[config.mk]
export PLATFORM = ihp-sg13g2
export DESIGN_NAME = tlul_mem_device
export DESIGN_NICKNAME = d
export VERILOG_FILES = /design/src/rtl/tlul_mem_device.sv
export SDC_FILE = /design/constraint.sdc
export NUM_CORES = 1
export LEC_CHECK = 0
export BUFFER_PORTS_ARGS = -buffer_cell sg13g2_buf_2
export CAP_MARGIN = 5
export CORE_ASPECT_RATIO = 0.5
export CORE_MARGIN = 17
export CORE_UTILIZATION = 47
export DETAILED_ROUTE_END_ITERATION = 16
export HOLD_SLACK_MARGIN = 0.02
export PLACE_DENSITY = 0.67
export SYNTH_ARGS = -nofsm -noshare
export SYNTH_HDL_FRONTEND = slang
export SYNTH_SLANG_ARGS = --single-unit
[constraint.sdc]
create_clock -name clk -period 12.74 [get_ports clk]
set_input_delay 0.637 -clock clk [delete_from_list [all_inputs] [get_ports clk]]
set_output_delay 0.637 -clock clk [all_outputs]
set_load 0.02 [all_outputs]
[src/rtl/tlul_mem_device.sv]
// TL-UL single-cycle memory device: DEPTH x 32-bit words with byte-masked writes.
// Define TLUL_MEM_DEVICE_ERR_EN to report request errors on d_error.
package tlul_pkg;
  typedef struct packed {
    logic        a_valid;
    logic [2:0]  a_opcode;
    logic [2:0]  a_param;
    logic [1:0]  a_size;
    logic [7:0]  a_source;
    logic [31:0] a_address;
    logic [3:0]  a_mask;
    logic [31:0] a_data;
    logic [15:0] a_user;
    logic        d_ready;
  } tl_h2d_t;

  typedef struct packed {
    logic        d_valid;
    logic [2:0]  d_opcode;
    logic [2:0]  d_param;
    logic [1:0]  d_size;
    logic [7:0]  d_source;
    logic        d_sink;
    logic [31:0] d_data;
    logic [15:0] d_user;
    logic        d_error;
    logic        a_ready;
  } tl_d2h_t;
endpackage

module tlul_mem_device #(
  parameter int unsigned DEPTH     = 16,
  parameter logic [31:0] BASE_ADDR = 32'h0
) (
  input  logic              clk,
  input  logic              rst,
  input  tlul_pkg::tl_h2d_t tl_i,
  output tlul_pkg::tl_d2h_t tl_o
);

  localparam int unsigned IW       = $clog2(DEPTH);
  localparam logic [2:0]  PUT_FULL = 3'd0;
  localparam logic [2:0]  PUT_PART = 3'd1;
  localparam logic [2:0]  GET      = 3'd4;
  localparam logic [2:0]  ACK      = 3'd0;
  localparam logic [2:0]  ACK_DATA = 3'd1;

  typedef enum logic {IDLE, RSP} state_e;

  function automatic logic misaligned(input logic [1:0] size, input logic [1:0] lsb);
    case (size)
      2'd0:    misaligned = 1'b0;
      2'd1:    misaligned = lsb[0];
      default: misaligned = |lsb;
    endcase
  endfunction

  // Mask a PutFullData must carry to cover exactly the addressed bytes.
  function automatic logic [3:0] size_mask(input logic [1:0] size, input logic [1:0] lsb);
    case (size)
      2'd0:    size_mask = 4'b0001 << lsb;
      2'd1:    size_mask = 4'b0011 << lsb;
      default: size_mask = 4'b1111;
    endcase
  endfunction

  state_e      state;
  logic        vld_p1;
  logic [2:0]  op_p1;
  logic [1:0]  size_p1;
  logic [7:0]  src_p1;
  logic [31:0] data_p1;
  logic        err_p1;
  logic [31:0] mem [DEPTH];

  // p0: request decode and error classification
  logic          a_ready;
  logic          acc_p0;
  logic [31:0]   off_p0;
  logic [IW-1:0] idx_p0;
  logic          in_range_p0;
  logic          is_get_p0;
  logic          is_put_p0;
  logic          err_p0;
  logic          err_rsp_p0;
  logic [2:0]    op_p0;
  logic [31:0]   data_p0;
  logic          unused_p0;

  assign a_ready     = !vld_p1 || tl_i.d_ready;
  assign acc_p0      = tl_i.a_valid && a_ready;
  assign off_p0      = tl_i.a_address - BASE_ADDR;
  assign idx_p0      = off_p0[IW+1:2];
  assign in_range_p0 = (off_p0 >> (IW + 2)) == 32'd0;
  assign is_get_p0   = tl_i.a_opcode == GET;
  assign is_put_p0   = (tl_i.a_opcode == PUT_FULL) || (tl_i.a_opcode == PUT_PART);
  assign err_p0      = !(is_get_p0 || is_put_p0) || !in_range_p0 || (tl_i.a_size == 2'd3)
                     || misaligned(tl_i.a_size, off_p0[1:0])
                     || ((tl_i.a_opcode == PUT_FULL)
                         && (tl_i.a_mask != size_mask(tl_i.a_size, off_p0[1:0])))
                     || (is_put_p0 && (tl_i.a_mask == 4'h0));
  assign op_p0       = is_get_p0 ? ACK_DATA : ACK;
  assign data_p0     = (is_get_p0 && !err_p0) ? mem[idx_p0] : 32'h0;
  assign unused_p0   = ^{tl_i.a_param, tl_i.a_user};

`ifdef TLUL_MEM_DEVICE_ERR_EN
  assign err_rsp_p0 = err_p0;
`else
  assign err_rsp_p0 = 1'b0;
`endif

  always_ff @(posedge clk or posedge rst) begin
    if (rst) begin
      for (int i = 0; i < int'(DEPTH); i++) mem[i] <= 32'h0;
    end else if (acc_p0 && is_put_p0 && !err_p0) begin
      for (int b = 0; b < 4; b++) begin
        if (tl_i.a_mask[b]) mem[idx_p0][8*b +: 8] <= tl_i.a_data[8*b +: 8];
      end
    end
  end

  // p1: registered D-channel response, held until handshake
  always_ff @(posedge clk or posedge rst) begin
    if (rst) begin
      state   <= IDLE;
      vld_p1  <= 1'b0;
      op_p1   <= 3'd0;
      size_p1 <= 2'd0;
      src_p1  <= 8'd0;
      data_p1 <= 32'h0;
      err_p1  <= 1'b0;
    end else begin
      case (state)
        IDLE: begin
          if (acc_p0) begin
            state   <= RSP;
            vld_p1  <= 1'b1;
            op_p1   <= op_p0;
            size_p1 <= tl_i.a_size;
            src_p1  <= tl_i.a_source;
            data_p1 <= data_p0;
            err_p1  <= err_rsp_p0;
          end
        end
        RSP: begin
          if (acc_p0) begin
            vld_p1  <= 1'b1;
            op_p1   <= op_p0;
            size_p1 <= tl_i.a_size;
            src_p1  <= tl_i.a_source;
            data_p1 <= data_p0;
            err_p1  <= err_rsp_p0;
          end else if (tl_i.d_ready) begin
            state  <= IDLE;
            vld_p1 <= 1'b0;
          end
        end
        default: begin
          state  <= IDLE;
          vld_p1 <= 1'b0;
        end
      endcase
    end
  end

  assign tl_o = '{d_valid:  vld_p1,
                  d_opcode: op_p1,
                  d_param:  3'd0,
                  d_size:   size_p1,
                  d_source: src_p1,
                  d_sink:   1'b0,
                  d_data:   data_p1,
                  d_user:   16'd0,
                  d_error:  err_p1,
                  a_ready:  a_ready};

endmodule

==> summary.txt, run 1 <==
CP Data Required Time = 12,930 ps
Commonest cells in the netlist = dfrbpq_1, mux2_1, mux4_1
Area Growth Syn to Fin = 10.4%
Area share of the largest cell type after synthesis = 0.573
Largest net degree at the start of global routing = 17
Worst Hold Class = reg2reg
Num rows = 59
Initial DRT Pass Iterations = 5
Critical path endpoint category = flop
Wire per inst = 43.0 µm
Initial Util = 0.475
Worst-path clk slew = 20 ps
Die W = 484 µm
Antenna Violating Nets Remaining = 0
Mapped Avg Cell Area = 27.7 µm²
GPL Wtd Cong = 0.444
Gr ovfl total = 0
CP max stage delay = 950 ps
Later-pin clock latency in the skew report = 320 ps
Top-count cell post-synth = dfrbpq_1
CTS tree = built
Die Area = 125,000 µm²
Post-synthesis register bit count = 557
Share of layout cells above drive strength 1 = 0.118
Post-Syn Instances = 1,717
Final hold violation count = 0
Synth area leaders = dfrbpq_1, mux2_1, mux4_1, buf_4, buf_1
Root Driver = buf_16
Max-slew headroom = 0.521
Static Leakage = 3410 nW
Setup Buffers After CTS = 0
Final #Nets = 2,071
Final Cycle Share = 0.259
Seq/Total Area, Yosys = 0.573
Die height = 259 µm
CP arrival = 3500 ps
Worst-margin pin slew = 1200 ps
Setup Skew = 6.49 ps
Synth cell types = 28
VDD IR max = 0.00115 V
Clk sinks = 557
CP most frequent cell = buf_1
Initial drt markers = 702
Tapcells = 0
Top FF cell, synth = dfrbpq_1
H-Tree Level Count = 4
Fmax = 0.303 GHz
Crit path kind = in2reg
Status = finished, violations left
Fin. max-slew vios = 0
Pins over their fanout limit = 1
Vias in the first global route = 16,200
CTS Buffer Depth = 3
Critical Path, Cell by Cell = buf_2 -> buf_1 -> nor2b_1 -> o21ai_1 -> nand4_1 -> a22oi_1 -> buf_1 -> buf_1 -> buf_1 -> buf_1 -> nand4_1 -> mux2_1
Setup TNS = 0 ps
Setup-failing EPs final = 0
Hold-fix buffers, CTS = 0
Final wirelength = 85.0 mm
Slowest cell on crit path = nand4_1
DRC = 0
Via-per-instance ratio = 7.35
Max Cap Violations = 0
Critical-path maximum fanout = 8
Power Total = 0.00419 W
Post-layout instance area = 52,600 µm²
Pwr dens = 79.7 nW/µm²
Fin crit period = 3300 ps
Core area = 100,000 µm²
I/O pin total = 172
Synth warnings = 1
Failing checks = fanout limit
Synth area leader = dfrbpq_1
Antenna violations before repair = 0
First-pass GRT wire length = 127 mm
Cell area after synthesis = 47,600 µm²
Post-DP HPWL = 58.4 mm
Global Route Usage Sum = 0.0871
Post-CTS Resized = 0
Vias = 14,500
DP Area = 48,100 µm²
RSZ-0062 raised after global routing = no
TritonCTS Buffers = 87
Crit path max-delay family = simple AND/OR/NAND/NOR gates
CP Launch Type = input port
# port buffers = 129
Critical path buffers and inverters = 6
-- sequential cells by signal, summed over array words and instances (netlist names) --
| register | count |
|---|---|
| vld_p1 | 1 |
| src_p1 | 8 |
| data_p1 | 32 |
| op_p1 | 1 |
| size_p1 | 2 |
| state | 1 |
| mem | 512 |
-- cell type report --
class / count / area [µm²]
Fill cell: 4923 / 47700
Sequential cell: 557 / 27300
Multi-Input combinational cell: 883 / 17500
Clock buffer: 98 / 4420
Timing Repair Buffer: 375 / 2960
Inverter: 40 / 218
Tie cell: 23 / 167
Antenna cell: 1 / 5.44
-- tightest hold or removal path, stage by stage, from the launching register on --
cell and delay [ps]:
dfrbpq_1 170, nand2_1 40, o21ai_1 40
-- routing by layer --
metal,vias up,share of wire,global-route usage,wire [µm]
Metal1,7365,-,-,-
Metal2,7031,0.50,0.200,42800
Metal3,142,0.49,0.152,41400
Metal4,2,0.0093,0.000922,788
Metal5,-,0.00055,0,47
-- report_power, final --
group          internal (W)  total (W)  switching [W]
Clock               0.00111    0.00165       0.000538
Sequential          0.00237    0.00238     0.00000168
Combinational     0.0000767   0.000162      0.0000848
-- kinds of logic (layout without fill, tap and decap cells) --
family | after synthesis | after routing | synth area share
other | 1 | 24 | 0.000152
multiplexers | 680 | 680 | 0.326
AO/OA/AOI/OAI | 48 | 48 | 0.00945
XOR/XNOR | 1 | 1 | 0.000305
flip-flops | 557 | 557 | 0.573
buffers and inverters | 276 | 513 | 0.0590
AND/OR/NAND/NOR | 154 | 154 | 0.0316
-- path summary, 6_finish.rpt --
check	startpoint	end	slack, ps	cells past startpoint
max	tl_i[50]	mem[474]	9440	12
min	size_p1[0]	size_p1[0]	280	2
max reg2reg	vld_p1	mem[24]	10040	9
min reg2reg	size_p1[0]	size_p1[0]	280	2
max in group asynchronous	rst	src_p1[0]	9840	12
min in group asynchronous	rst	mem[346]	660	2
-- layout by cell type (no fill, tap or decap), types with 2 or more instances in the layout --
master and instances:
a22oi_1 3, buf_1 246, buf_16 97, buf_2 129
dfrbpq_1 557, inv_1 40, mux2_1 520, mux4_1 160
nand2_1 42, nand2b_1 6, nand3_1 2, nand4_1 67
nor2_1 14, nor2b_1 3, nor3_1 8, nor4_1 3
nor4_2 6, o21ai_1 42, tielo 23
-- metrics by stage --
| stage | setup slack (ps) | hold WS (ps) | std cells | util |
|---|---|---|---|---|
| after CTS | 9520 | 283 | 1976 | 0.524 |
| final | 9440 | 278 | 1977 | 0.524 |
| after global routing | 9290 | 292 | 1976 | 0.524 |
| after global placement | 9210 | 272 | 1878 | 0.480 |
| after floorplan | 2550 | 269 | 1739 | - |
| after detailed placement | 9170 | 276 | 1878 | 0.480 |
Note: power is estimated with default switching activity, not from simulation.
==> run 2, diff against run 1 <==
==> constraint.sdc (replaced) <==
create_clock -name clk -period 3.4 [get_ports clk]
set_input_delay 0.17 -clock clk [delete_from_list [all_inputs] [get_ports clk]]
set_output_delay 0.17 -clock clk [all_outputs]
set_load 0.02 [all_outputs]
==> summary.txt, run 2 (same netlist as run 1, synthesis figures left out) <==
RSZ-0062 raised after global routing = no
Hold slack = 67.7 ps (-211 ps)
# port buffers = 129 (unchanged)
Fin. max-slew vios = 0 (unchanged)
Crit path kind = in2reg
Tapcells = 0 (unchanged)
Failing checks = fanout limit
Initial drt markers = 717 (+2.1%)
Core area = 100,000 µm² (unchanged)
Final hold violation count = 0 (unchanged)
Largest net degree at the start of global routing = 17 (unchanged)
Num rows = 59 (unchanged)
Setup Skew = 13.3 ps (+6.83 ps)
VDD IR max = 0.00382 V (+230%)
GPL Wtd Cong = 0.448 (+0.86%)
Worst-margin pin slew = 592 ps (-609 ps)
CP max stage delay = 530 ps (-420 ps)
I/O pin total = 172 (unchanged)
Most frequent cells in the layout = dfrbpq_1, mux2_1, buf_1
Post-CTS Resized = 0 (unchanged)
Initial Util = 0.475 (unchanged)
Die height = 259 µm (unchanged)
Final wirelength = 83.0 mm (-2.4%)
H-Tree Level Count = 4 (unchanged)
CP Data Required Time = 3600 ps (-9330 ps)
Area Growth Syn to Fin = 12.6%
Power Total = 0.0157 W (+270%)
Wire per inst = 39.9 µm (-7.2%)
Slowest cell on crit path = nand4_1
Final #Nets = 2,173 (+4.9%)
Vias in the first global route = 16,700 (+2.8%)
Gr ovfl total = 0 (unchanged)
Worst-path clk slew = 20 ps (about the same)
TritonCTS Buffers = 87 (unchanged)
Fin crit period = 2260 ps
Setup-failing EPs final = 0 (unchanged)
DRC = 0 (unchanged)
Pins over their fanout limit = 1 (unchanged)
Largest Register = mem
Root Driver = buf_16
Pwr dens = 293 nW/µm² (+270%)
Final std cells w/o fill = 2,079 (+5.2%)
CP Launch Type = input port
Static Leakage = 3360 nW (-1.5%)
CP arrival = 2460 ps (-1040 ps)
Antenna violations before repair = 1 (+1)
Die Area = 125,000 µm² (unchanged)
Max-slew headroom = 0.764 (+0.243)
Critical path endpoint category = flop
Hold-fix buffers, CTS = 28 (+28)
Max FFs per register = 512 (unchanged)
Clk sinks = 557 (unchanged)
Antenna Violating Nets Remaining = 0 (unchanged)
Worst Hold Class = in2reg
Initial DRT Pass Iterations = 5 (unchanged)
Regs by FF count = mem (512), data_p1 (32), src_p1 (8)
Global Route Usage Sum = 0.0852 (-0.00193)
Setup TNS = 0 ps (unchanged)
Inst Count DP = 1,947 (+3.7%)
Flop-to-flop setup slack = 1250 ps (-8790 ps)
Later-pin clock latency in the skew report = 330 ps (about the same)
Critical Path, Cell by Cell = dlygate4sd3_1 -> buf_2 -> nand2b_1 -> nand4_1 -> nor4_2 -> and3_2 -> buf_1 -> nand4_1 -> buf_1 -> mux2_1
Die W = 484 µm (unchanged)
Status = finished, violations left
Setup Buffers After CTS = 0 (unchanged)
Critical-path maximum fanout = 8 (unchanged)
Vias = 14,900 (+2.6%)
Share of layout cells above drive strength 1 = 0.115 (-0.00389)
First-pass GRT wire length = 126 mm (-1.0%)
Via-per-instance ratio = 7.17 (-2.5%)
Final Cycle Share = 0.664
CTS tree = built
Post-DP HPWL = 58.7 mm (+0.60%)
Max Cap Violations = 0 (unchanged)
Fmax = 0.443 GHz
Commonest non-fill, non-tap cell in the layout = dfrbpq_1
CTS Buffer Depth = 3 (unchanged)
Fillcell total = 4,857 (-1.3%)
## run 2: where the power goes
part | switching [W] | internal (W) | total, W
Combinational | 0.000319 | 0.000308 | 0.000627
Sequential | 0.00000676 | 0.00890 | 0.00890
Clock | 0.00200 | 0.00416 | 0.00617
## run 2: cell type report
cell class | count | area, µm² | share of cell area
inverters | 40 | 223 | 0.00416
multi-input cells | 883 | 17500 | 0.326
tie cells | 23 | 167 | 0.00311
clock buffers | 98 | 4420 | 0.0825
flip-flops and latches | 557 | 27300 | 0.509
repair buffers | 477 | 4000 | 0.0746
diodes | 1 | 5.44 | 0.000102
## run 2: critical path, delay by kind of cell
family | cells | cell delay (ps)
buffers and inverters | 4 | 880
and+or+nand+nor | 5 | 1220
muxes | 1 | 180
## run 2: final timing paths
path | depth (start not counted) | to | start
hold reg to reg | 2 | data_p1[5] | data_p1[5]
setup reg to reg | 8 | mem[332] | vld_p1
max in group asynchronous | 7 | data_p1[25] | rst
hold / removal | 2 | mem[30] | tl_i[47]
min in group asynchronous | 3 | mem[376] | rst
setup / recovery | 10 | mem[332] | tl_i[0]
## run 2: layer usage
metal   vias up  wire (µm)  global-route usage
Metal1     7570          -                   -
Metal2     7181      42900               0.200
Metal3      160      39300               0.146
Metal4        0        826            0.000819
Metal5        -          0                   0
## run 2: through the flow
stage / util / instance area [µm²] / setup slack [ps]
final: 0.534 / 53600 / 1140
after global routing: 0.534 / 53600 / 1050
after CTS: 0.534 / 53500 / 1150
after detailed placement: 0.485 / 48600 / 1080
after global placement: 0.485 / 48600 / 1130
after floorplan: - / 47800 / 638
